The PDK used here is IHP SG13G2 with a modified .lib file: the timing, capacitance and power values were changed, while the .lef, .gds and wire RC files are unchanged. All results below are for the modified .lib, and differ from what the original PDK gives.

==> src/rtl/fifo_param.sv <==
// Parametrised synchronous first-word-fall-through FIFO.
// Producer pushes with pin; consumer pops by holding its stall (sin) low.
// All DEPTH entries are usable: pointers carry an extra wrap bit so that
// full and empty can be told apart without sacrificing a slot.
// Adds occupancy count, almost-full/almost-empty thresholds and sticky
// overflow/underflow flags cleared by clr_err.
module fifo_param #(
    parameter int unsigned WIDTH    = 9,
    parameter int unsigned DEPTH    = 32,
    localparam int unsigned AW      = $clog2(DEPTH),
    parameter int unsigned AF_LEVEL = DEPTH - 4,
    parameter int unsigned AE_LEVEL = 4
) (
    input  logic             clock,
    input  logic             reset,
    input  logic             pin,
    input  logic             sin,
    input  logic [WIDTH-1:0] din,
    input  logic             clr_err,
    output logic             pout,
    output logic [WIDTH-1:0] dout,
    output logic             full,
    output logic             almost_full,
    output logic             almost_empty,
    output logic [AW:0]      count,
    output logic             overflow,
    output logic             underflow
);

    // Thresholds and increment sized to the count/pointer width.
    localparam logic [AW:0] AfThresh = (AW + 1)'(AF_LEVEL);
    localparam logic [AW:0] AeThresh = (AW + 1)'(AE_LEVEL);
    localparam logic [AW:0] One      = (AW + 1)'(1);

    // Reject illegal configurations at elaboration time.
    if (((DEPTH & (DEPTH - 1)) != 0) || (DEPTH < 4)) begin : g_bad_depth
        $error("fifo_param: DEPTH must be a power of two and at least 4");
    end
    if (AE_LEVEL >= AF_LEVEL) begin : g_bad_levels
        $error("fifo_param: AE_LEVEL must be below AF_LEVEL");
    end

    logic [WIDTH-1:0] mem_q [DEPTH];

    logic [AW:0] wr_ptr_q, wr_ptr_d;
    logic [AW:0] rd_ptr_q, rd_ptr_d;
    logic [AW:0] count_q, count_d;
    logic        overflow_q, overflow_d;
    logic        underflow_q, underflow_d;

    logic        empty;
    logic        full_int;
    logic        rd_acc;
    logic        wr_acc;
    logic        wr_en;
    logic [AW-1:0] wr_addr;

    // Status derived from the registered pointers; handshake accepts.
    always_comb begin
        empty    = (wr_ptr_q == rd_ptr_q);
        full_int = (wr_ptr_q[AW-1:0] == rd_ptr_q[AW-1:0]) &&
                   (wr_ptr_q[AW] != rd_ptr_q[AW]);
        rd_acc   = !sin && !empty;
        // A push into a full FIFO only succeeds when a pop frees a slot.
        wr_acc   = pin && (!full_int || rd_acc);
        wr_en    = wr_acc && !reset;
        wr_addr  = wr_ptr_q[AW-1:0];
    end

    // Next-state for pointers, occupancy and sticky error flags.
    always_comb begin
        wr_ptr_d    = wr_ptr_q;
        rd_ptr_d    = rd_ptr_q;
        count_d     = count_q;
        overflow_d  = overflow_q;
        underflow_d = underflow_q;

        if (wr_acc) begin
            wr_ptr_d = wr_ptr_q + One;
        end
        if (rd_acc) begin
            rd_ptr_d = rd_ptr_q + One;
        end

        unique case ({wr_acc, rd_acc})
            2'b10:   count_d = count_q + One;
            2'b01:   count_d = count_q - One;
            default: count_d = count_q;
        endcase

        // Clear first so that a simultaneous set wins.
        if (clr_err) begin
            overflow_d  = 1'b0;
            underflow_d = 1'b0;
        end
        if (pin && !wr_acc) begin
            overflow_d = 1'b1;
        end
        if (!sin && empty) begin
            underflow_d = 1'b1;
        end
    end

    // Control state register with synchronous reset.
    always_ff @(posedge clock) begin
        if (reset) begin
            wr_ptr_q    <= '0;
            rd_ptr_q    <= '0;
            count_q     <= '0;
            overflow_q  <= 1'b0;
            underflow_q <= 1'b0;
        end else begin
            wr_ptr_q    <= wr_ptr_d;
            rd_ptr_q    <= rd_ptr_d;
            count_q     <= count_d;
            overflow_q  <= overflow_d;
            underflow_q <= underflow_d;
        end
    end

    // Storage array; contents are not reset, stale words are unreachable.
    always_ff @(posedge clock) begin
        if (wr_en) begin
            mem_q[wr_addr] <= din;
        end
    end

    // Outputs: head of queue falls through combinationally from storage.
    always_comb begin
        pout         = !empty;
        dout         = mem_q[rd_ptr_q[AW-1:0]];
        full         = full_int;
        count        = count_q;
        almost_full  = (count_q >= AfThresh);
        almost_empty = (count_q <= AeThresh);
        overflow     = overflow_q;
        underflow    = underflow_q;
    end

endmodule

==> config.mk <==
export PLATFORM = ihp-sg13g2
export DESIGN_NAME = fifo_param
export DESIGN_NICKNAME = d
export VERILOG_FILES = /design/src/rtl/fifo_param.sv
export SDC_FILE = /design/constraint.sdc
export NUM_CORES = 1
export LEC_CHECK = 0
export ABC_AREA = 1
export BUFFER_PORTS_ARGS = -buffer_cell sg13g2_buf_2
export CORE_MARGIN = 17
export CORE_UTILIZATION = 45
export DETAILED_ROUTE_END_ITERATION = 12
export LIB_FILES = /design/modified/sg13g2_stdcell_typ_1p20V_25C.lib
export PLACE_DENSITY = 0.62
export RECOVER_POWER = 25
export SYNTH_ARGS = -nofsm -noshare
export SYNTH_HDL_FRONTEND = slang
export SYNTH_SLANG_ARGS = --single-unit
==> constraint.sdc <==
create_clock -name clock -period 1.35 [get_ports clock]
set_clock_uncertainty 0.2 [all_clocks]
set_input_delay 0.27 -clock clock [delete_from_list [all_inputs] [get_ports clock]]
set_output_delay 0.27 -clock clock [all_outputs]
set_load 0.01 [all_outputs]
==> ihp-sg13g2_excerpts/config.mk <==
# Some lines of ihp-sg13g2/config.mk
# The design's config.mk overrides what is set with ?=.
export DONT_USE_CELLS += \
sg13g2_lgcp_1 \
sg13g2_sighold \
sg13g2_slgcp_1 \
sg13g2_dfrbp_2
export CORE_MARGIN ?= 17.5
export PLACE_DENSITY ?= 0.65
export MIN_ROUTING_LAYER    ?= Metal2
export MAX_ROUTING_LAYER    ?= Metal5
==> ihp-sg13g2_excerpts/tech.lef <==
# Some lines of ihp-sg13g2/lef/sg13g2_tech.lef
LAYER Metal1
  TYPE ROUTING ;
  DIRECTION HORIZONTAL ;
  PITCH 0.42 ;
  WIDTH 0.16 ;
END Metal1
LAYER Metal2
  TYPE ROUTING ;
  DIRECTION VERTICAL ;
  PITCH 0.48 ;
  WIDTH 0.20 ;
END Metal2
LAYER Metal3
  TYPE ROUTING ;
  DIRECTION HORIZONTAL ;
  PITCH 0.42 ;
  WIDTH 0.20 ;
END Metal3
LAYER Metal4
  TYPE ROUTING ;
  DIRECTION VERTICAL ;
  PITCH 0.48 ;
  WIDTH 0.20 ;
END Metal4
LAYER Metal5
  TYPE ROUTING ;
  DIRECTION HORIZONTAL ;
  PITCH 0.42 ;
  WIDTH 0.20 ;
END Metal5
# Some lines of ihp-sg13g2/lef/sg13g2_stdcell.lef
SITE CoreSite
  CLASS CORE ;
  SIZE 0.48 BY 3.78 ;
END CoreSite
==> ihp-sg13g2_excerpts/setRC.tcl <==
# Some lines of ihp-sg13g2/setRC.tcl
# Resistance in kohm and capacitance in pF, per um of wire. Final timing uses extracted values instead.
set_layer_rc -layer Metal2 -resistance 2.53519E-03 -capacitance 1.69121E-04
set_layer_rc -layer Metal3 -resistance 1.54329E-03 -capacitance 1.82832E-04
set_layer_rc -layer Metal4 -resistance 6.31424E-04 -capacitance 1.66454E-04
set_layer_rc -layer Metal5 -resistance 6.84051E-04 -capacitance 8.57431E-05
set_wire_rc -signal -resistance 2.07259E-03 -capacitance 1.73072E-04
set_wire_rc -clock -resistance 2.48603E-03 -capacitance 1.44812E-04
==> ihp-sg13g2_excerpts/modified/cells.lib <==
/* modified .lib: these are not the original PDK's values */
/* Excerpt of the modified library that the flow read. It holds, for a selection of cell families,
   the type with the most total area after synthesis of run 1. It also covers part of the worst
   setup path after layout of run 1. Delay tables are given for some arcs of that path, cut to the
   rows and columns near its slews and loads. Where several tables fit an arc's edges, the slowest
   sets its delay; tables that set no delay on this path are left out. Further tables are examples,
   with their first few index points only. Everything else is left out. */
/* /design/modified/sg13g2_stdcell_typ_1p20V_25C.lib (modified) */
library (sg13g2_stdcell_typ_1p20V_25C) {
  delay_model : table_lookup;
  capacitive_load_unit (1,pf);
  leakage_power_unit : "1pW";
  time_unit : "1ns";
  voltage_unit : "1V";
  input_threshold_pct_fall : 50;
  input_threshold_pct_rise : 50;
  nom_voltage : 1.2;
  output_threshold_pct_fall : 50;
  output_threshold_pct_rise : 50;
  slew_lower_threshold_pct_fall : 20;
  slew_lower_threshold_pct_rise : 20;
  slew_upper_threshold_pct_fall : 80;
  slew_upper_threshold_pct_rise : 80;
  power_lut_template (POWER_7x7ds1) {
    variable_1 : input_transition_time;
    variable_2 : total_output_net_capacitance;
  }
  lu_table_template (TIMING_DELAY_7x7ds1) {
    variable_1 : input_net_transition;
    variable_2 : total_output_net_capacitance;
  }
  power_lut_template (passive_POWER_7x1ds1) {
    variable_1 : input_transition_time;
  }
  cell (sg13g2_a21oi_1) {
    area : 9.072;
    cell_leakage_power : 59.528;
    pin (Y) {
      direction : "output";
      function : "!((A1*A2)+B1)";
      timing () {
        related_pin : "A2";
        timing_sense : negative_unate;
        timing_type : combinational;
        cell_fall (TIMING_DELAY_7x7ds1) {
          index_1 ("0.0186, 0.0966");
          index_2 ("0.001, 0.0234, 0.039");
          values ( \
            "0.0244868, 0.0774161, 0.113262", \
            "0.0406141, 0.0983265, 0.134469" \
          );
        }
      }
    }
    pin (A1) {
      direction : "input";
      capacitance : 0.00241114;
      rise_capacitance : 0.00238874;
      fall_capacitance : 0.00243354;
    }
    pin (A2) {
      direction : "input";
      capacitance : 0.00243959;
      rise_capacitance : 0.00247666;
      fall_capacitance : 0.00240253;
    }
    pin (B1) {
      direction : "input";
      capacitance : 0.00230263;
      rise_capacitance : 0.00235904;
      fall_capacitance : 0.00224623;
    }
  }
  cell (sg13g2_a22oi_1) {
    area : 10.8486;
    pin (Y) {
      direction : "output";
      function : "!((A1*A2)+(B1*B2))";
      timing () {
        related_pin : "A1";
        timing_sense : negative_unate;
        timing_type : combinational;
        when : "(A2 * B1)";
        cell_rise (TIMING_DELAY_7x7ds1) {
          index_1 ("0.0966, 0.174");
          index_2 ("0.001, 0.0234");
          values ( \
            "0.0459357, 0.122559", \
            "0.0552443, 0.138084" \
          );
        }
      }
    }
    pin (A1) {
      direction : "input";
      capacitance : 0.00248289;
      rise_capacitance : 0.00246446;
      fall_capacitance : 0.00250132;
    }
    pin (A2) {
      direction : "input";
      capacitance : 0.00247655;
      rise_capacitance : 0.00251765;
      fall_capacitance : 0.00243546;
    }
    pin (B1) {
      direction : "input";
      capacitance : 0.0024303;
      rise_capacitance : 0.00254004;
      fall_capacitance : 0.00232056;
    }
    pin (B2) {
      direction : "input";
      capacitance : 0.00241231;
      rise_capacitance : 0.00246303;
      fall_capacitance : 0.0023616;
    }
  }
  cell (sg13g2_and2_1) {
    area : 9.072;
    cell_leakage_power : 93.5748;
    pin (X) {
      direction : "output";
      function : "(A*B)";
      timing () {
        related_pin : "A";
        timing_sense : positive_unate;
        timing_type : combinational;
        cell_rise (TIMING_DELAY_7x7ds1) {
          index_1 ("0.0186, 0.0966, 0.174");
          index_2 ("0.001, 0.0234, 0.039");
          values ( \
            "0.0596677, 0.121574, 0.160907", \
            "0.0886385, 0.151421, 0.190685", \
            "0.10765, 0.171176, 0.210643" \
          );
        }
      }
    }
    pin (A) {
      direction : "input";
      capacitance : 0.00251713;
      rise_capacitance : 0.00251893;
      fall_capacitance : 0.00251533;
    }
    pin (B) {
      direction : "input";
      capacitance : 0.00251076;
      rise_capacitance : 0.0025636;
      fall_capacitance : 0.00245791;
    }
  }
  cell (sg13g2_buf_2) {
    area : 9.072;
    pin (X) {
      direction : "output";
      function : "A";
      timing () {
        related_pin : "A";
        timing_sense : positive_unate;
        timing_type : combinational;
        cell_rise (TIMING_DELAY_7x7ds1) {
          index_1 ("0.0186, 0.0966");
          index_2 ("0.001, 0.0468");
          values ( \
            "0.0420512, 0.0946515", \
            "0.0701313, 0.123542" \
          );
        }
      }
    }
    pin (A) {
      direction : "input";
      capacitance : 0.00277642;
      rise_capacitance : 0.00282278;
      fall_capacitance : 0.00273005;
    }
  }
  cell (sg13g2_buf_4) {
    area : 14.5152;
    pin (X) {
      direction : "output";
      function : "A";
      timing () {
        related_pin : "A";
        timing_sense : positive_unate;
        timing_type : combinational;
        cell_rise (TIMING_DELAY_7x7ds1) {
          index_1 ("0.0186, 0.0966, 0.174");
          index_2 ("0.001, 0.0936, 0.156");
          values ( \
            "0.053147, 0.109854, 0.142871", \
            "0.0844215, 0.142015, 0.17486", \
            "0.106552, 0.166, 0.198719" \
          );
        }
      }
    }
    pin (A) {
      direction : "input";
      capacitance : 0.00392428;
      rise_capacitance : 0.00409075;
      fall_capacitance : 0.00375782;
    }
  }
  cell (sg13g2_buf_8) {
    area : 23.5872;
    cell_leakage_power : 374.053;
    pin (X) {
      direction : "output";
      function : "A";
    }
    pin (A) {
      direction : "input";
      capacitance : 0.00907973;
      rise_capacitance : 0.00923138;
      fall_capacitance : 0.00892808;
    }
  }
  cell (sg13g2_dfrbpq_1) {
    area : 48.9888;
    cell_leakage_power : 311.415;
    pin (Q) {
      direction : "output";
      function : "IQ";
    }
    pin (CLK) {
      direction : "input";
      capacitance : 0.00268659;
      rise_capacitance : 0.00288027;
      fall_capacitance : 0.00246063;
      internal_power () {
        rise_power (passive_POWER_7x1ds1) {
          index_1 ("0.0186, 0.0966");
          values ( \
            "0.00640714, 0.00618309" \
          );
        }
      }
    }
    pin (D) {
      direction : "input";
      capacitance : 0.00137703;
      rise_capacitance : 0.00136724;
      fall_capacitance : 0.00138683;
    }
    pin (RESET_B) {
      direction : "input";
      capacitance : 0.00493406;
      rise_capacitance : 0.00494369;
      fall_capacitance : 0.00492603;
    }
    ff (IQ,IQN) {
      clear : "RESET_B'";
      clocked_on : "CLK";
      next_state : "D";
    }
  }
  cell (sg13g2_dfrbpq_2) {
    area : 50.8032;
    pin (Q) {
      direction : "output";
      function : "IQ";
      timing () {
        related_pin : "CLK";
        timing_sense : non_unate;
        timing_type : rising_edge;
        cell_rise (TIMING_DELAY_7x7ds1) {
          index_1 ("0.0186, 0.0966, 0.174");
          index_2 ("0.001, 0.0468");
          values ( \
            "0.095463, 0.13637", \
            "0.116866, 0.157767", \
            "0.131508, 0.1724" \
          );
        }
      }
    }
    pin (CLK) {
      direction : "input";
      capacitance : 0.00269569;
      rise_capacitance : 0.0028897;
      fall_capacitance : 0.00246934;
    }
    pin (D) {
      direction : "input";
      capacitance : 0.00138058;
      rise_capacitance : 0.00137093;
      fall_capacitance : 0.00139024;
    }
    pin (RESET_B) {
      direction : "input";
      capacitance : 0.0049768;
      rise_capacitance : 0.00498685;
      fall_capacitance : 0.00496843;
    }
    ff (IQ,IQN) {
      clear : "RESET_B'";
      clocked_on : "CLK";
      next_state : "D";
    }
  }
  cell (sg13g2_inv_1) {
    area : 5.4432;
    cell_leakage_power : 37.1719;
    pin (Y) {
      direction : "output";
      function : "!(A)";
      timing () {
        related_pin : "A";
        timing_sense : negative_unate;
        timing_type : combinational;
        cell_rise (TIMING_DELAY_7x7ds1) {
          index_1 ("0.0186, 0.0966, 0.174");
          index_2 ("0.001, 0.0234, 0.039");
          values ( \
            "0.0108993, 0.0449954, 0.0679126", \
            "0.0211117, 0.0675109, 0.0913413", \
            "0.0262134, 0.0853459, 0.111956" \
          );
        }
      }
    }
    pin (A) {
      direction : "input";
      capacitance : 0.00289612;
      rise_capacitance : 0.00294839;
      fall_capacitance : 0.00284387;
    }
  }
  cell (sg13g2_mux2_1) {
    area : 18.144;
    cell_leakage_power : 177.364;
    pin (X) {
      direction : "output";
      function : "(!S*A0)+(S*A1)";
      timing () {
        related_pin : "A0";
        timing_sense : positive_unate;
        timing_type : combinational;
        cell_rise (TIMING_DELAY_7x7ds1) {
          index_1 ("0.0186, 0.0966, 0.174");
          index_2 ("0.001, 0.0234, 0.039");
          values ( \
            "0.0668757, 0.126655, 0.16423", \
            "0.0969375, 0.156998, 0.194655", \
            "0.117394, 0.178211, 0.215989" \
          );
        }
      }
    }
    pin (A0) {
      direction : "input";
      capacitance : 0.00266933;
      rise_capacitance : 0.00271009;
      fall_capacitance : 0.00262856;
    }
    pin (A1) {
      direction : "input";
      capacitance : 0.00276923;
      rise_capacitance : 0.00280982;
      fall_capacitance : 0.00272863;
    }
    pin (S) {
      direction : "input";
      capacitance : 0.0048483;
      rise_capacitance : 0.00489273;
      fall_capacitance : 0.00480387;
    }
  }
  cell (sg13g2_nand2_1) {
    area : 7.2576;
    cell_leakage_power : 35.7481;
    pin (Y) {
      direction : "output";
      function : "!(A*B)";
      internal_power () {
        related_pin : "B";
        rise_power (POWER_7x7ds1) {
          index_1 ("0.0186, 0.0966");
          index_2 ("0.001, 0.0234");
          values ( \
            "0.0017647, 0.00189817", \
            "0.00162669, 0.00177502" \
          );
        }
      }
    }
    pin (A) {
      direction : "input";
      capacitance : 0.00219331;
      rise_capacitance : 0.00222501;
      fall_capacitance : 0.00216161;
    }
    pin (B) {
      direction : "input";
      capacitance : 0.00226337;
      rise_capacitance : 0.00235298;
      fall_capacitance : 0.00217375;
    }
  }
  cell (sg13g2_nand3_1) {
    area : 9.072;
    pin (Y) {
      direction : "output";
      function : "!(A*B*C)";
      timing () {
        related_pin : "A";
        timing_sense : negative_unate;
        timing_type : combinational;
        cell_fall (TIMING_DELAY_7x7ds1) {
          index_1 ("0.0186, 0.0966");
          index_2 ("0.001, 0.0234");
          values ( \
            "0.0408545, 0.167626", \
            "0.0645612, 0.201885" \
          );
        }
      }
    }
    pin (A) {
      direction : "input";
      capacitance : 0.00218863;
      rise_capacitance : 0.00221596;
      fall_capacitance : 0.00216129;
    }
    pin (B) {
      direction : "input";
      capacitance : 0.00228721;
      rise_capacitance : 0.00236733;
      fall_capacitance : 0.00220709;
    }
    pin (C) {
      direction : "input";
      capacitance : 0.00226417;
      rise_capacitance : 0.00235619;
      fall_capacitance : 0.00217215;
    }
  }
  cell (sg13g2_nor2_1) {
    area : 7.2576;
    cell_leakage_power : 38.1448;
    pin (Y) {
      direction : "output";
      function : "!(A+B)";
      timing () {
        related_pin : "A";
        timing_sense : negative_unate;
        timing_type : combinational;
        cell_rise (TIMING_DELAY_7x7ds1) {
          index_1 ("0.0186, 0.0966, 0.174");
          index_2 ("0.001, 0.0234");
          values ( \
            "0.0318804, 0.131417", \
            "0.0498641, 0.15507", \
            "0.0596357, 0.175709" \
          );
        }
      }
    }
    pin (A) {
      direction : "input";
      capacitance : 0.00343597;
      rise_capacitance : 0.00340376;
      fall_capacitance : 0.00346817;
    }
    pin (B) {
      direction : "input";
      capacitance : 0.00329854;
      rise_capacitance : 0.00338183;
      fall_capacitance : 0.00321523;
    }
  }
  cell (sg13g2_o21ai_1) {
    area : 9.072;
    cell_leakage_power : 106.378;
    pin (Y) {
      direction : "output";
      function : "!((A1+A2)*B1)";
      timing () {
        related_pin : "B1";
        timing_sense : negative_unate;
        timing_type : combinational;
        when : "(!A1 * A2)";
        cell_rise (TIMING_DELAY_7x7ds1) {
          index_1 ("0.0186, 0.0966");
          index_2 ("0.001, 0.0234, 0.039");
          values ( \
            "0.0136299, 0.0540088, 0.0811985", \
            "0.0259958, 0.0765731, 0.104354" \
          );
        }
      }
      internal_power () {
        related_pin : "B1";
        rise_power (POWER_7x7ds1) {
          index_1 ("0.0186, 0.0966");
          index_2 ("0.001, 0.0234, 0.039");
          values ( \
            "0.00177792, 0.00231708, 0.00230907", \
            "0.00161691, 0.00206929, 0.0021102" \
          );
        }
      }
    }
    pin (A1) {
      direction : "input";
      capacitance : 0.00286582;
      rise_capacitance : 0.00294455;
      fall_capacitance : 0.00278708;
    }
    pin (A2) {
      direction : "input";
      capacitance : 0.00283951;
      rise_capacitance : 0.00299841;
      fall_capacitance : 0.00268061;
    }
    pin (B1) {
      direction : "input";
      capacitance : 0.00272819;
      rise_capacitance : 0.00280468;
      fall_capacitance : 0.00265169;
    }
  }
  cell (sg13g2_tiehi) {
    area : 7.2576;
    cell_leakage_power : 27.2911;
    pin (L_HI) {
      direction : "output";
      function : "1";
    }
  }
  cell (sg13g2_xor2_1) {
    area : 14.5152;
    cell_leakage_power : 90.5603;
    pin (X) {
      direction : "output";
      function : "(A^B)";
      timing () {
        related_pin : "A";
        timing_sense : non_unate;
        timing_type : combinational;
        cell_rise (TIMING_DELAY_7x7ds1) {
          index_1 ("0.0186, 0.0966");
          index_2 ("0.001, 0.0234");
          values ( \
            "0.0322994, 0.104867", \
            "0.0480368, 0.123072" \
          );
        }
      }
    }
    pin (A) {
      direction : "input";
      capacitance : 0.00499838;
      rise_capacitance : 0.00505788;
      fall_capacitance : 0.00493889;
    }
    pin (B) {
      direction : "input";
      capacitance : 0.00446798;
      rise_capacitance : 0.00453859;
      fall_capacitance : 0.00439737;
    }
  }
}
The following results are with the modified .lib, not the original.
Yosys cells after proc, flatten, opt, wreduce, memory -nomap -nowiden
Memory sizes are Yosys's and may differ from the RTL's. A register that Yosys moved wholly into a read port is not among the register bits. Index checks and enable logic that the tools add are counted.

Multiplexer cells: 8. Magnitude comparators: 2. Reductions and logical operators: 15. Equal/unequal tests: 5. Add/sub/neg operators: 4.

Operators by type and width (count): 6-bit by 1-bit adder with 6-bit output (second input constant) (3); 6-bit one-hot mux with 2 select lines (1); 5-bit 2-to-1 mux (2); 6-bit == test (1); 6-bit by 5-bit >= comparator with 1-bit output (second input constant) (1); 6-bit by 3-bit <= comparator with 1-bit output (second input constant) (1); 1-bit logical AND (6); 2-bit nonzero test (3); 6-bit by 1-bit subtractor with 6-bit output (second input constant) (1); 5-bit == test (1); 1-bit zero test (5); 1-bit 2-to-1 mux (5); 2-bit by 1-bit == test with 1-bit output (second input constant) (1); 2-bit == test (second input constant) (1); 1-bit logical OR (1); 1-bit != test (1).

Memories: 1. RAM bits: 288. Bits in registers: 20. Input bits: 14. Output and inout port bits: 21. Word-level logic and storage cells: 40.

Memories: mem_q (depth 32, bits a word 9, rd ports 1, clocked after memory_dff 1, wr ports 1, RTL line 43) `logic [WIDTH-1:0] mem_q [DEPTH];`.

Longest topological paths before layout
Gate-level depths: netlist of run 1.

Word-level depth: 8. Mapped depth: 18. Depth with buffers taken out: 15.

Least setup slack after synthesis of run 1
No wires, ideal clock.

Kind: flip-flop to output port. Start: register (tool-made name). End: output port dout[4]. Path slack: 0.242 ns. Buffers on the path: 4. Required time: 0.880 ns. Arrival time: 0.638 ns. Stages on the path, launching flop included: 9. Cells stage by stage: dfrbpq_1 > buf_1 > buf_1 > buf_1 > buf_1 > a21oi_1 > a22oi_1 > o21ai_1 > a22oi_1.

RTL lines: to (decl) (RTL line 21) `output logic [WIDTH-1:0] dout,`.

Cells and area after synthesis of run 1, for the excerpt's cell types
Instances and area: dfrbpq_1 (count 313, total area 15333.5 um2); o21ai_1 (count 367, total area 3329.4 um2); nand2_1 (count 327, total area 2373.2 um2); a21oi_1 (count 223, total area 2023.1 um2); buf_8 (count 29, total area 684.0 um2); inv_1 (count 114, total area 620.5 um2); nor2_1 (count 83, total area 602.4 um2); buf_4 (count 38, total area 551.6 um2); a22oi_1 (count 40, total area 433.9 um2); nand3_1 (count 26, total area 235.9 um2); mux2_1 (count 12, total area 217.7 um2); xor2_1 (count 6, total area 87.1 um2); buf_2 (count 2, total area 18.1 um2); and2_1 (count 1, total area 9.1 um2); tiehi (count 1, total area 7.3 um2); types not in the excerpt (16) (count 170, total area 1533.2 um2); all cells (count 1752, total area 28060.0 um2).

Cell delays on the worst setup path of the routed design of run 1
Loads are pin plus wire capacitance. Wire resistance can move a delay away from a plain table lookup.

Kind: flip-flop to output port. Launch clock arrival: 0.2218 ns.

Arc by arc: dfrbpq_2 (pins CLK -> Q, transitions rise -> rise, input wire delay 0.0000 ns, input transition 0.0179 ns, fanout 4, load capacitance 0.0430 pF, arc delay 0.1320 ns, arrival at the output 0.3538 ns); buf_4 (pins A -> X, transitions rise -> rise, input wire delay 0.0008 ns, input transition 0.0553 ns, fanout 8, load capacitance 0.0528 pF, arc delay 0.0988 ns, arrival at the output 0.4534 ns); buf_4 (pins A -> X, transitions rise -> rise, input wire delay 0.0020 ns, input transition 0.0510 ns, fanout 7, load capacitance 0.0422 pF, arc delay 0.0914 ns, arrival at the output 0.5468 ns); buf_2 (pins A -> X, transitions rise -> rise, input wire delay 0.0004 ns, input transition 0.0432 ns, fanout 7, load capacitance 0.0262 pF, arc delay 0.0798 ns, arrival at the output 0.6270 ns); a21oi_1 (pins A2 -> Y, transitions rise -> fall, input wire delay 0.0003 ns, input transition 0.0474 ns, fanout 1, load capacitance 0.0048 pF, arc delay 0.0398 ns, arrival at the output 0.6672 ns); o21ai_1 (pins B1 -> Y, transitions fall -> rise, input wire delay 0.0000 ns, input transition 0.0279 ns, fanout 1, load capacitance 0.0044 pF, arc delay 0.0214 ns, arrival at the output 0.6886 ns); nand3_1 (pins A -> Y, transitions rise -> fall, input wire delay 0.0001 ns, input transition 0.0413 ns, fanout 1, load capacitance 0.0135 pF, arc delay 0.1203 ns, arrival at the output 0.8090 ns); a22oi_1 (pins A1 -> Y, transitions fall -> rise, input wire delay 0.0003 ns, input transition 0.1230 ns, fanout 1, load capacitance 0.0074 pF, arc delay 0.0715 ns, arrival at the output 0.8808 ns); o21ai_1 (pins A2 -> Y, transitions rise -> fall, input wire delay 0.0001 ns, input transition 0.0584 ns, fanout 1, load capacitance 0.0145 pF, arc delay 0.0579 ns, arrival at the output 0.9388 ns); buf_2 (pins A -> X, transitions fall -> fall, input wire delay 0.0004 ns, input transition 0.0564 ns, fanout 1, load capacitance 0.0155 pF, arc delay 0.0736 ns, arrival at the output 1.0129 ns).

Arrival time: 1.0132 ns. Required time: 0.8800 ns. Path slack: -0.1332 ns.

The following results are with the modified .lib, not the original.
==> metrics.csv, run 1 <==
metric,value,unit
status,"finished, violations left",
violations,"hold timing, setup timing",
gp_congestion,0.4847,
antenna_found_initial,0,
ys_ff_latch,313,
cts_made_buffers,49,
clkSlewWorstSetupHoldPaths,0.02,ns
maxSlewHeadroom,0.8474,
htreeDepth,3,
drt_iter0_drc,819,
grt_pass1_vias,14850,
drv_fanout,0,
rsz0062_at_grt,yes,
leakage,850.7,nW
power,16.47,mW
critPathCaptureType,primary output,
clock.fmax,674.2,MHz
ys_types,31,
die_area,80490,um^2
num_vias,14650,
cap_violations,0,
ys_seq_area_frac,0.5465,
netlist_instances,1752,
muxShareOfSynthArea,0.007759,
first_pass_iters,5,
cts-root-buf,buf_8,
start_util,0.4585,
peakVddDrop,25.56,mV
drive_above_1_share,0.09744,
yosys.area.top_type,dfrbpq_1,
detail_route.wl_per_cell,25.77,um
cts.sinks,313,
core,61210,um^2
cts_tree,done,
reg2reg_depth,16,
tightest_slew,0.3826,ns
place_ws,-0.09808,ns
nWellTaps,0,
track_usage,0.1076,
port_buffers,34,
yosysWarnings,1,
final_antenna_net_count,0,
final_nets,2590,
yosys.area.top_type_share,0.5465,
start_kind,flop,
clockBufferDepth,3,
die_w,283.7,um
synth-xor-area-share,0.005173,
crit_type,flop to primary output,
die_y,283.7,um
holdPathStages,2,
synth.area.top_cells,"dfrbpq_1 55%, o21ai_1 12%, nand2_1 8.5%",
period_needed,1.483,ns
syn_area_per_cell,16.02,um^2
clock_latency,0.23,ns
setup_viol,91,
grt_max_degree,9,
drv_slew,0,
areaGrowthSynthToFinish,39.07,%
finalHoldViolCount,1,
via_per_inst,5.686,
io_pins,35,
wirelength,66380,um
hp-class,flop to flop,
row_count,65,
setup_ws,-0.1332,ns
insertedDiodeCount,0,
cp_max_fo,8,
synth_comb_area_leader,compound AO/OA/AOI/OAI gates,
fin_util,0.6376,
finalHoldWorstSlack,-0.0009653,ns
hpwl,46440,um
grt-ovfl-total,0,
synth_compound_area_frac,0.2092,
crit_required,0.88,ns
synthSimpleGateAreaFrac,0.1413,
timing.final.crit_share,1.099,
synth_ff_type,dfrbpq_1,
power_density,422.0,nW/um^2
synth_area,28060,um^2
arrival,1.01,ns
drc,0,
grt_pass1_wl,101900,um
==> report_power, final <==
part | internal [mW] | total, mW | switching (mW)
clock network | 3.93 | 6.68 | 2.74
registers | 7.56 | 7.70 | 0.131
logic | 0.889 | 2.10 | 1.21
total | 12.4 | 16.5 | 4.08
==> cell families after synthesis <==
kind of cell    Yosys count
mux                      12
buf+inv                 271
compound gates          636
flops                   313
other cells               1
simple gates            509
xor+xnor                 10
==> worst paths after layout <==
check                  to        start  slack (ns)
max               dout[7]         flop       -0.13
min                  flop  rd_ptr_q[1]      -0.001
max reg2reg  mem_q[11][0]  wr_ptr_q[1]       -0.08
min reg2reg          flop  rd_ptr_q[1]      -0.001
==> worst max-delay path, cell delays in order (launching register included) <==
cell	delay, ns
dfrbpq_2	0.13
buf_4	0.10
buf_4	0.09
buf_2	0.08
a21oi_1	0.04
o21ai_1	0.02
nand3_1	0.12
a22oi_1	0.07
o21ai_1	0.06
buf_2	0.07
==> per-layer routing <==
metal	track usage	wire [um]	up-vias
Metal4	0.003199	2620	6
Metal5	0.0007247	124	-
Metal2	0.2599	33760	6775
Metal1	-	-	7443
Metal3	0.1753	29870	422
==> per-stage QoR <==
stage	std cells	TNS [ns]	instance area (um^2)
after global routing	2576	-22.89	39030
after global placement	2208	-0.08627	31430
after floorplan	2064	0	30330
after CTS	2573	-1.207	39010
after detailed placement	2212	-0.5877	31460
final	2576	-3.296	39030
==> final cells by class <==
class                      count  area [um^2]
inverter                     118        665.9
sequential                   313        15340
clock buffer                  51         2081
tie                          313         2272
timing repair buffer         614         8421
fill                        3091        22180
multi-input combinational   1167        10250
==> synthesized netlist by cell type, types with 5 or more instances <==
cell      count
buf_8        29
nand2_2       6
nor3_2        5
inv_1       114
a22oi_1      40
o21ai_1     367
buf_1        84
nor3_1       11
a21oi_1     223
buf_4        38
nor2b_1      23
nand3_1      26
nand2_1     327
nor2b_2       9
nor2_1       83
dfrbpq_1    313
mux2_1       12
nand2b_1     12
xor2_1        6
==> registers in the layout (all words and copies together) (netlist names), named ones only <==
register   flops
count          6
wr_ptr_q       6
rd_ptr_q       6
mem_q        288
overflow       1
underflow      1
==> cells in the final DEF, fill, tap and decap left out, drive strengths merged, types with 4 or more instances in the layout <==
| cell type | n |
|---|---|
| a21oi | 225 |
| a22oi | 40 |
| buf | 356 |
| dfrbpq | 313 |
| dlygate4sd3 | 309 |
| inv | 118 |
| mux2 | 12 |
| nand2 | 333 |
| nand2b | 12 |
| nand3 | 26 |
| nor2 | 87 |
| nor2b | 32 |
| nor3 | 16 |
| o21ai | 367 |
| tiehi | 313 |
| xnor2 | 4 |
| xor2 | 6 |
==> what timing repair did <==
item	4_1_cts	5_1_grt
endpoints found under the setup margin	9	37
setup buffers	1	3
hold buffers	309	0
pin swaps	20	9
hold endpoints to repair	302	0
resized for setup	67	20
Power figures use the tool's default switching activity.
==> run 2: changes to the inputs <==
Settings changed: PLACE_DENSITY 0.62 to unset, PLACE_DENSITY_LB_ADDON set to 0.3, SKIP_CTS_REPAIR_TIMING set to 1.
The following results are with the modified .lib, not the original.
==> run 2 against run 1 <==
Against the previous run:
- the flow still finishes with violations (hold timing, setup timing)
- sequential share of layout area increased by 0.51 points
- first-iteration DRC count grew 17%
- die area is the same
- core utilization down 0.82 points
- cell area down 1.3%
- flip-flop and latch count did not move
- largest power group unchanged
==> metrics.csv, run 2 (synthesized netlist as in run 1, its figures left out) <==
metric,value,unit,change
crit_required,0.88,ns,about the same
slowest_stage,nand3_1,,was dfrbpq_2
grt_max_degree,9,,unchanged
critPathCaptureType,primary output,,unchanged
clock_latency,0.23,ns,about the same
gp_congestion,0.4886,,was 0.4847
final_cell_mix,"367 x o21ai_1, 327 x nand2_1, 313 x tiehi, 312 x dfrbpq_1, 298 x dlygate4sd3_1",,"was 367 x o21ai_1, 324 x nand2_1, 313 x tiehi, 311 x dfrbpq_1, 309 x dlygate4sd3_1"
clock.fmax,628.0,MHz,was 674.2 MHz
setup_viol,49,,was 91
period_needed,1.592,ns,was 1.483 ns
drv_fanout,0,,unchanged
top_register,mem_q,,unchanged
r2r-start,wr_ptr_q[0],,was wr_ptr_q[1]
htreeDepth,3,,unchanged
crit_type,flop to primary output,,unchanged
num-fill-cells,3049,,"was 3,091"
status,"finished, violations left",,unchanged
rsz0062_at_grt,yes,,unchanged
die_w,283.7,um,unchanged
final_antenna_net_count,0,,unchanged
leakage,864.5,nW,was 850.7 nW
port_buffers,34,,unchanged
io_pins,35,,unchanged
antenna_found_initial,0,,unchanged
areaGrowthSynthToFinish,37.29,%,was 39.07%
clkSlewWorstSetupHoldPaths,0.02,ns,about the same
drv_slew,0,,unchanged
via_per_inst,5.768,,was 5.686
drt_iter0_drc,956,,was 819
maxSlewHeadroom,0.9207,,was 0.8474
cap_violations,0,,unchanged
finalHoldWorstSlack,-0.02750,ns,was -0.0009653 ns
cts_made_buffers,49,,unchanged
core,61210,um^2,unchanged
final_common_cell,o21ai_1,,unchanged
cp_max_fo,8,,unchanged
wirelength,65830,um,"was 66,380 um"
setup_ws,-0.2424,ns,was -0.1332 ns
cts_tree,done,,unchanged
drive_above_1_share,0.08760,,was 0.09744
finalHoldViolCount,12,,was 1
wl_metal2,33460,um,"was 33,760 um"
largest_register_ffs,288,,unchanged
timing.final.crit_share,1.180,,was 1.099
nWellTaps,0,,unchanged
path_cells,buf_8 -> buf_16 -> buf_16 -> buf_8 -> o21ai_1 -> nand3_1 -> nor2b_2 -> a22oi_1 -> a22oi_1 -> buf_2,,was buf_4 -> buf_4 -> buf_2 -> a21oi_1 -> o21ai_1 -> nand3_1 -> a22oi_1 -> o21ai_1 -> buf_2
metal4WireLength,3535,um,was 2620 um
hp-class,flop to flop,,unchanged
power_density,426.7,nW/um^2,was 422.0 nW/um^2
cts-root-buf,buf_8,,unchanged
row_count,65,,unchanged
num_vias,14880,,"was 14,650"
hpwl,44840,um,"was 46,440 um"
routed-wl-metal3,28840,um,"was 29,870 um"
first_pass_iters,5,,unchanged
violations,"hold timing, setup timing",,unchanged
arrival,1.12,ns,was 1.01 ns
die_y,283.7,um,unchanged
peakVddDrop,10.87,mV,was 25.56 mV
fin_setup_tns,-1.685,ns,was -3.296 ns
start_util,0.4585,,unchanged
grt_pass1_wl,88930,um,"was 101,900 um"
track_usage,0.09478,,was 0.1076
power,16.44,mW,was 16.47 mW
detail_route.wl_per_cell,25.52,um,was 25.77 um
grt-ovfl-total,0,,unchanged
drc,0,,unchanged
final_nets,2594,,"was 2,590"
clockBufferDepth,3,,unchanged
start_kind,flop,,unchanged
r2r_end,mem_q[11][2],,was mem_q[11][0]
die_area,80490,um^2,unchanged
cts.sinks,313,,unchanged
max_stage_delay,0.18,ns,was 0.13 ns
tightest_slew,0.1990,ns,was 0.3826 ns
fin_util,0.6294,,was 0.6376
cp-endpoint,dout[6],,was dout[7]
reg2reg_depth,15,,was 16
r2r_slack,-0.04,ns,was -0.08 ns
grt_pass1_vias,12880,,"was 14,850"
insertedDiodeCount,0,,unchanged
place_ws,-0.1354,ns,was -0.09808 ns
-- run 2: through the flow --
step | area [um^2] | std cells
after CTS | 33340 | 2272
final | 38530 | 2580
after floorplan | 30330 | 2064
after global routing | 38530 | 2580
after global placement | 31250 | 2220
after detailed placement | 31260 | 2221
-- run 2: layout make-up --
type,instances,area [um^2],area share
repair buffers,618,7962,0.2067
tie cells,313,2272,0.05896
flip-flops and latches,313,15340,0.3981
inverters,118,658.6,0.01710
multi-input cells,1167,10220,0.2652
clock buffers,51,2081,0.05402
-- run 2: metal layers --
metal	vias to the layer above	track usage	share of wire
Metal4	0	0.002506	0.054
Metal2	6923	0.2295	0.51
Metal3	502	0.1547	0.44
Metal1	7456	-	-
Metal5	-	0	0
-- run 2: critical path, delay by kind of cell (launching register included) --
kind,cells,cell delay [ns]
buf+inv,5,0.31
simple gates,2,0.28
flops,1,0.11
compound gates,3,0.20
-- run 2: power breakdown --
group,internal (mW),switching [mW],total [mW]
clock,3.94,2.78,6.72
sequential,7.56,0.126,7.69
combinational,0.831,1.20,2.03
total,12.3,4.11,16.4
-- run 2: worst min-delay path by stage --
stage | cells past startpoint | endpoint | slack, ns | startpoint
2_1_floorplan | 1 | rd_ptr_q[5] | -0.06 | rd_ptr_q[5]
3_3_place_gp | 1 | rd_ptr_q[5] | -0.05 | rd_ptr_q[5]
3_5_place_dp | 2 | mem_q[21][6] | -0.05 | mem_q[21][6]
4_1_cts | 4 | underflow | -0.06 | clr_err
5_1_grt | 2 | mem_q[18][5] | -0.02 | mem_q[18][5]
6_report | 2 | mem_q[18][5] | -0.03 | mem_q[18][5]
==> run 3: changes to the inputs <==
Settings changed: CELL_PAD_IN_SITES_DETAIL_PLACEMENT set to 1, CELL_PAD_IN_SITES_GLOBAL_PLACEMENT set to 1.
The following results are with the modified .lib, not the original.
==> run 3 against run 2 <==
Against the previous run:
- the run still ends with hold timing, setup timing unresolved
- worst hold slack better by 0.0068 ns
- critical path type unchanged
- global-route usage up 1.2 points
- register-to-register slack worse by 0.05 ns
- fmax up 3.2%
- largest power group unchanged
- die area unchanged
==> metrics.csv, run 3 (synthesized netlist as in run 1, its figures left out) <==
metric,value,unit,change
tightest_slew,0.3293,ns,was 0.1990 ns
wirelength,84420,um,"was 65,830 um"
final_nets,2586,,"was 2,594"
die_y,283.7,um,unchanged
cp.buffers_inverters,5,,unchanged
cts_made_buffers,49,,unchanged
num-fill-cells,3992,,"was 3,049"
final_cell_mix,"367 x o21ai_1, 324 x nand2_1, 313 x tiehi, 311 x dfrbpq_1, 285 x dlygate4sd3_1",,"was 367 x o21ai_1, 327 x nand2_1, 313 x tiehi, 312 x dfrbpq_1, 298 x dlygate4sd3_1"
peakVddDrop,17.59,mV,was 10.87 mV
via_per_inst,6.203,,was 5.768
setup_viol,223,,was 49
arrival,1.07,ns,was 1.12 ns
first_pass_iters,5,,unchanged
period_needed,1.542,ns,was 1.592 ns
start_kind,flop,,unchanged
crit_type,flop to primary output,,unchanged
num_vias,15960,,"was 14,880"
nWellTaps,0,,unchanged
start_util,0.4585,,unchanged
path_cells,inv_2 -> buf_8 -> buf_4 -> buf_1 -> nand2_1 -> a22oi_1 -> nand2b_1 -> a22oi_1 -> a22oi_1 -> buf_2,,was buf_8 -> buf_16 -> buf_16 -> buf_8 -> o21ai_1 -> nand3_1 -> nor2b_2 -> a22oi_1 -> a22oi_1 -> buf_2
port_buffers,34,,unchanged
top_register,mem_q,,unchanged
areaGrowthSynthToFinish,39.57,%,was 37.29%
final_antenna_net_count,0,,unchanged
cts_tree,done,,unchanged
power_density,431.9,nW/um^2,was 426.7 nW/um^2
cts.sinks,313,,unchanged
grt_pass1_vias,13980,,"was 12,880"
stdcell_count,2572,,"was 2,580"
regArea,15340,um^2,about the same
detail_route.wl_per_cell,32.82,um,was 25.52 um
die_w,283.7,um,unchanged
status,"finished, violations left",,unchanged
finalHoldViolCount,21,,was 12
largest_register_ffs,288,,unchanged
io_pins,35,,unchanged
die_area,80490,um^2,unchanged
grt_max_degree,9,,unchanged
htreeDepth,3,,unchanged
track_usage,0.1065,,was 0.09478
fin_util,0.6399,,was 0.6294
cpMostUsedCell,a22oi_1,,
critPathCaptureType,primary output,,unchanged
drc,0,,unchanged
drive_above_1_share,0.1085,,was 0.08760
clock.fmax,648.3,MHz,was 628.0 MHz
clockBufferDepth,3,,unchanged
drv_fanout,0,,unchanged
grt-ovfl-total,0,,unchanged
slowest_stage,dfrbpq_2,,was nand3_1
row_count,65,,unchanged
core,61210,um^2,unchanged
hpwl,50580,um,"was 44,840 um"
clock_latency,0.23,ns,about the same
crit_required,0.88,ns,about the same
place_ws,-0.1215,ns,was -0.1354 ns
cap_violations,0,,unchanged
final_common_cell,o21ai_1,,unchanged
gp_congestion,0.4808,,was 0.4886
maxSlewHeadroom,0.8687,,was 0.9207
grt_pass1_wl,99900,um,"was 88,930 um"
setup_ws,-0.1924,ns,was -0.2424 ns
cp_top_family,buffers and inverters,,unchanged
cts-root-buf,buf_8,,unchanged
finalHoldWorstSlack,-0.02071,ns,was -0.02750 ns
rsz0062_at_grt,yes,,unchanged
violations,"hold timing, setup timing",,unchanged
dp_cells,2220,,"was 2,221"
multi_input_area,10300,um^2,"was 10,220 um^2"
leakage,709.7,nW,was 864.5 nW
drv_slew,0,,unchanged
clkSlewWorstSetupHoldPaths,0.02,ns,about the same
timing.final.crit_share,1.143,,was 1.180
hp-class,flop to flop,,unchanged
antenna_found_initial,0,,unchanged
cp_max_fo,8,,unchanged
drt_iter0_drc,1096,,was 956
power,16.91,mW,was 16.44 mW
max_stage_delay,0.12,ns,was 0.18 ns
insertedDiodeCount,0,,unchanged
[run 3: cell types whose count changed in the layout (fill, tap and decap cells not counted), moves of 6 or more]
cell | before | now
nor2_2 | 1 | 7
dlygate4sd3_1 | 298 | 285
buf_4 | 26 | 37
buf_16 | 43 | 49
buf_8 | 30 | 57
buf_2 | 92 | 77
a21oi_2 | 10 | 16
nor2_1 | 86 | 80
a21oi_1 | 215 | 209
buf_1 | 180 | 156
[run 3: tightest hold or removal path: stages (launching register included)]
cell and delay (ns):
dfrbpq_1 0.10, nand2_1 0.04, o21ai_1 0.02
[run 3: through the flow]
| step | area, um^2 | setup TNS (ns) |
|---|---|---|
| finish | 39170 | -9.780 |
| global route | 39170 | -31.63 |
| floorplan | 30330 | 0 |
| CTS | 33660 | -2.836 |
| detailed placement | 31580 | -0.5619 |
| global placement | 31570 | 0 |
[run 3: report_power, final]
part           switching, mW  internal, mW
Sequential             0.142          7.56
Combinational           1.41         0.970
Clock                   2.89          3.94
[run 3: layer usage]
metal / share of wire / vias up / GRT usage / routed length [um]
Metal1: - / 7434 / - / -
Metal2: 0.53 / 7794 / 0.2601 / 44650
Metal3: 0.40 / 711 / 0.1702 / 33910
Metal4: 0.068 / 16 / 0.005331 / 5730
Metal5: 0.0016 / - / 0 / 132
[run 3: area by class of cell]
| class | instances | area share |
|---|---|---|
| sequential | 313 | 0.3916 |
| timing repair buffer | 610 | 0.2172 |
| clock buffer | 51 | 0.05314 |
| multi-input combinational | 1167 | 0.2631 |
| tie | 313 | 0.05800 |
| inverter | 118 | 0.01696 |
[run 3: worst paths after layout]
check	depth (start not counted)	from	end	slack [ns]
max	10	flop	dout[4]	-0.19
max reg2reg	15	rd_ptr_q[2]	mem_q[5][3]	-0.09
min reg2reg	2	mem_q[10][8]	mem_q[10][8]	-0.02
min	2	mem_q[10][8]	mem_q[10][8]	-0.02
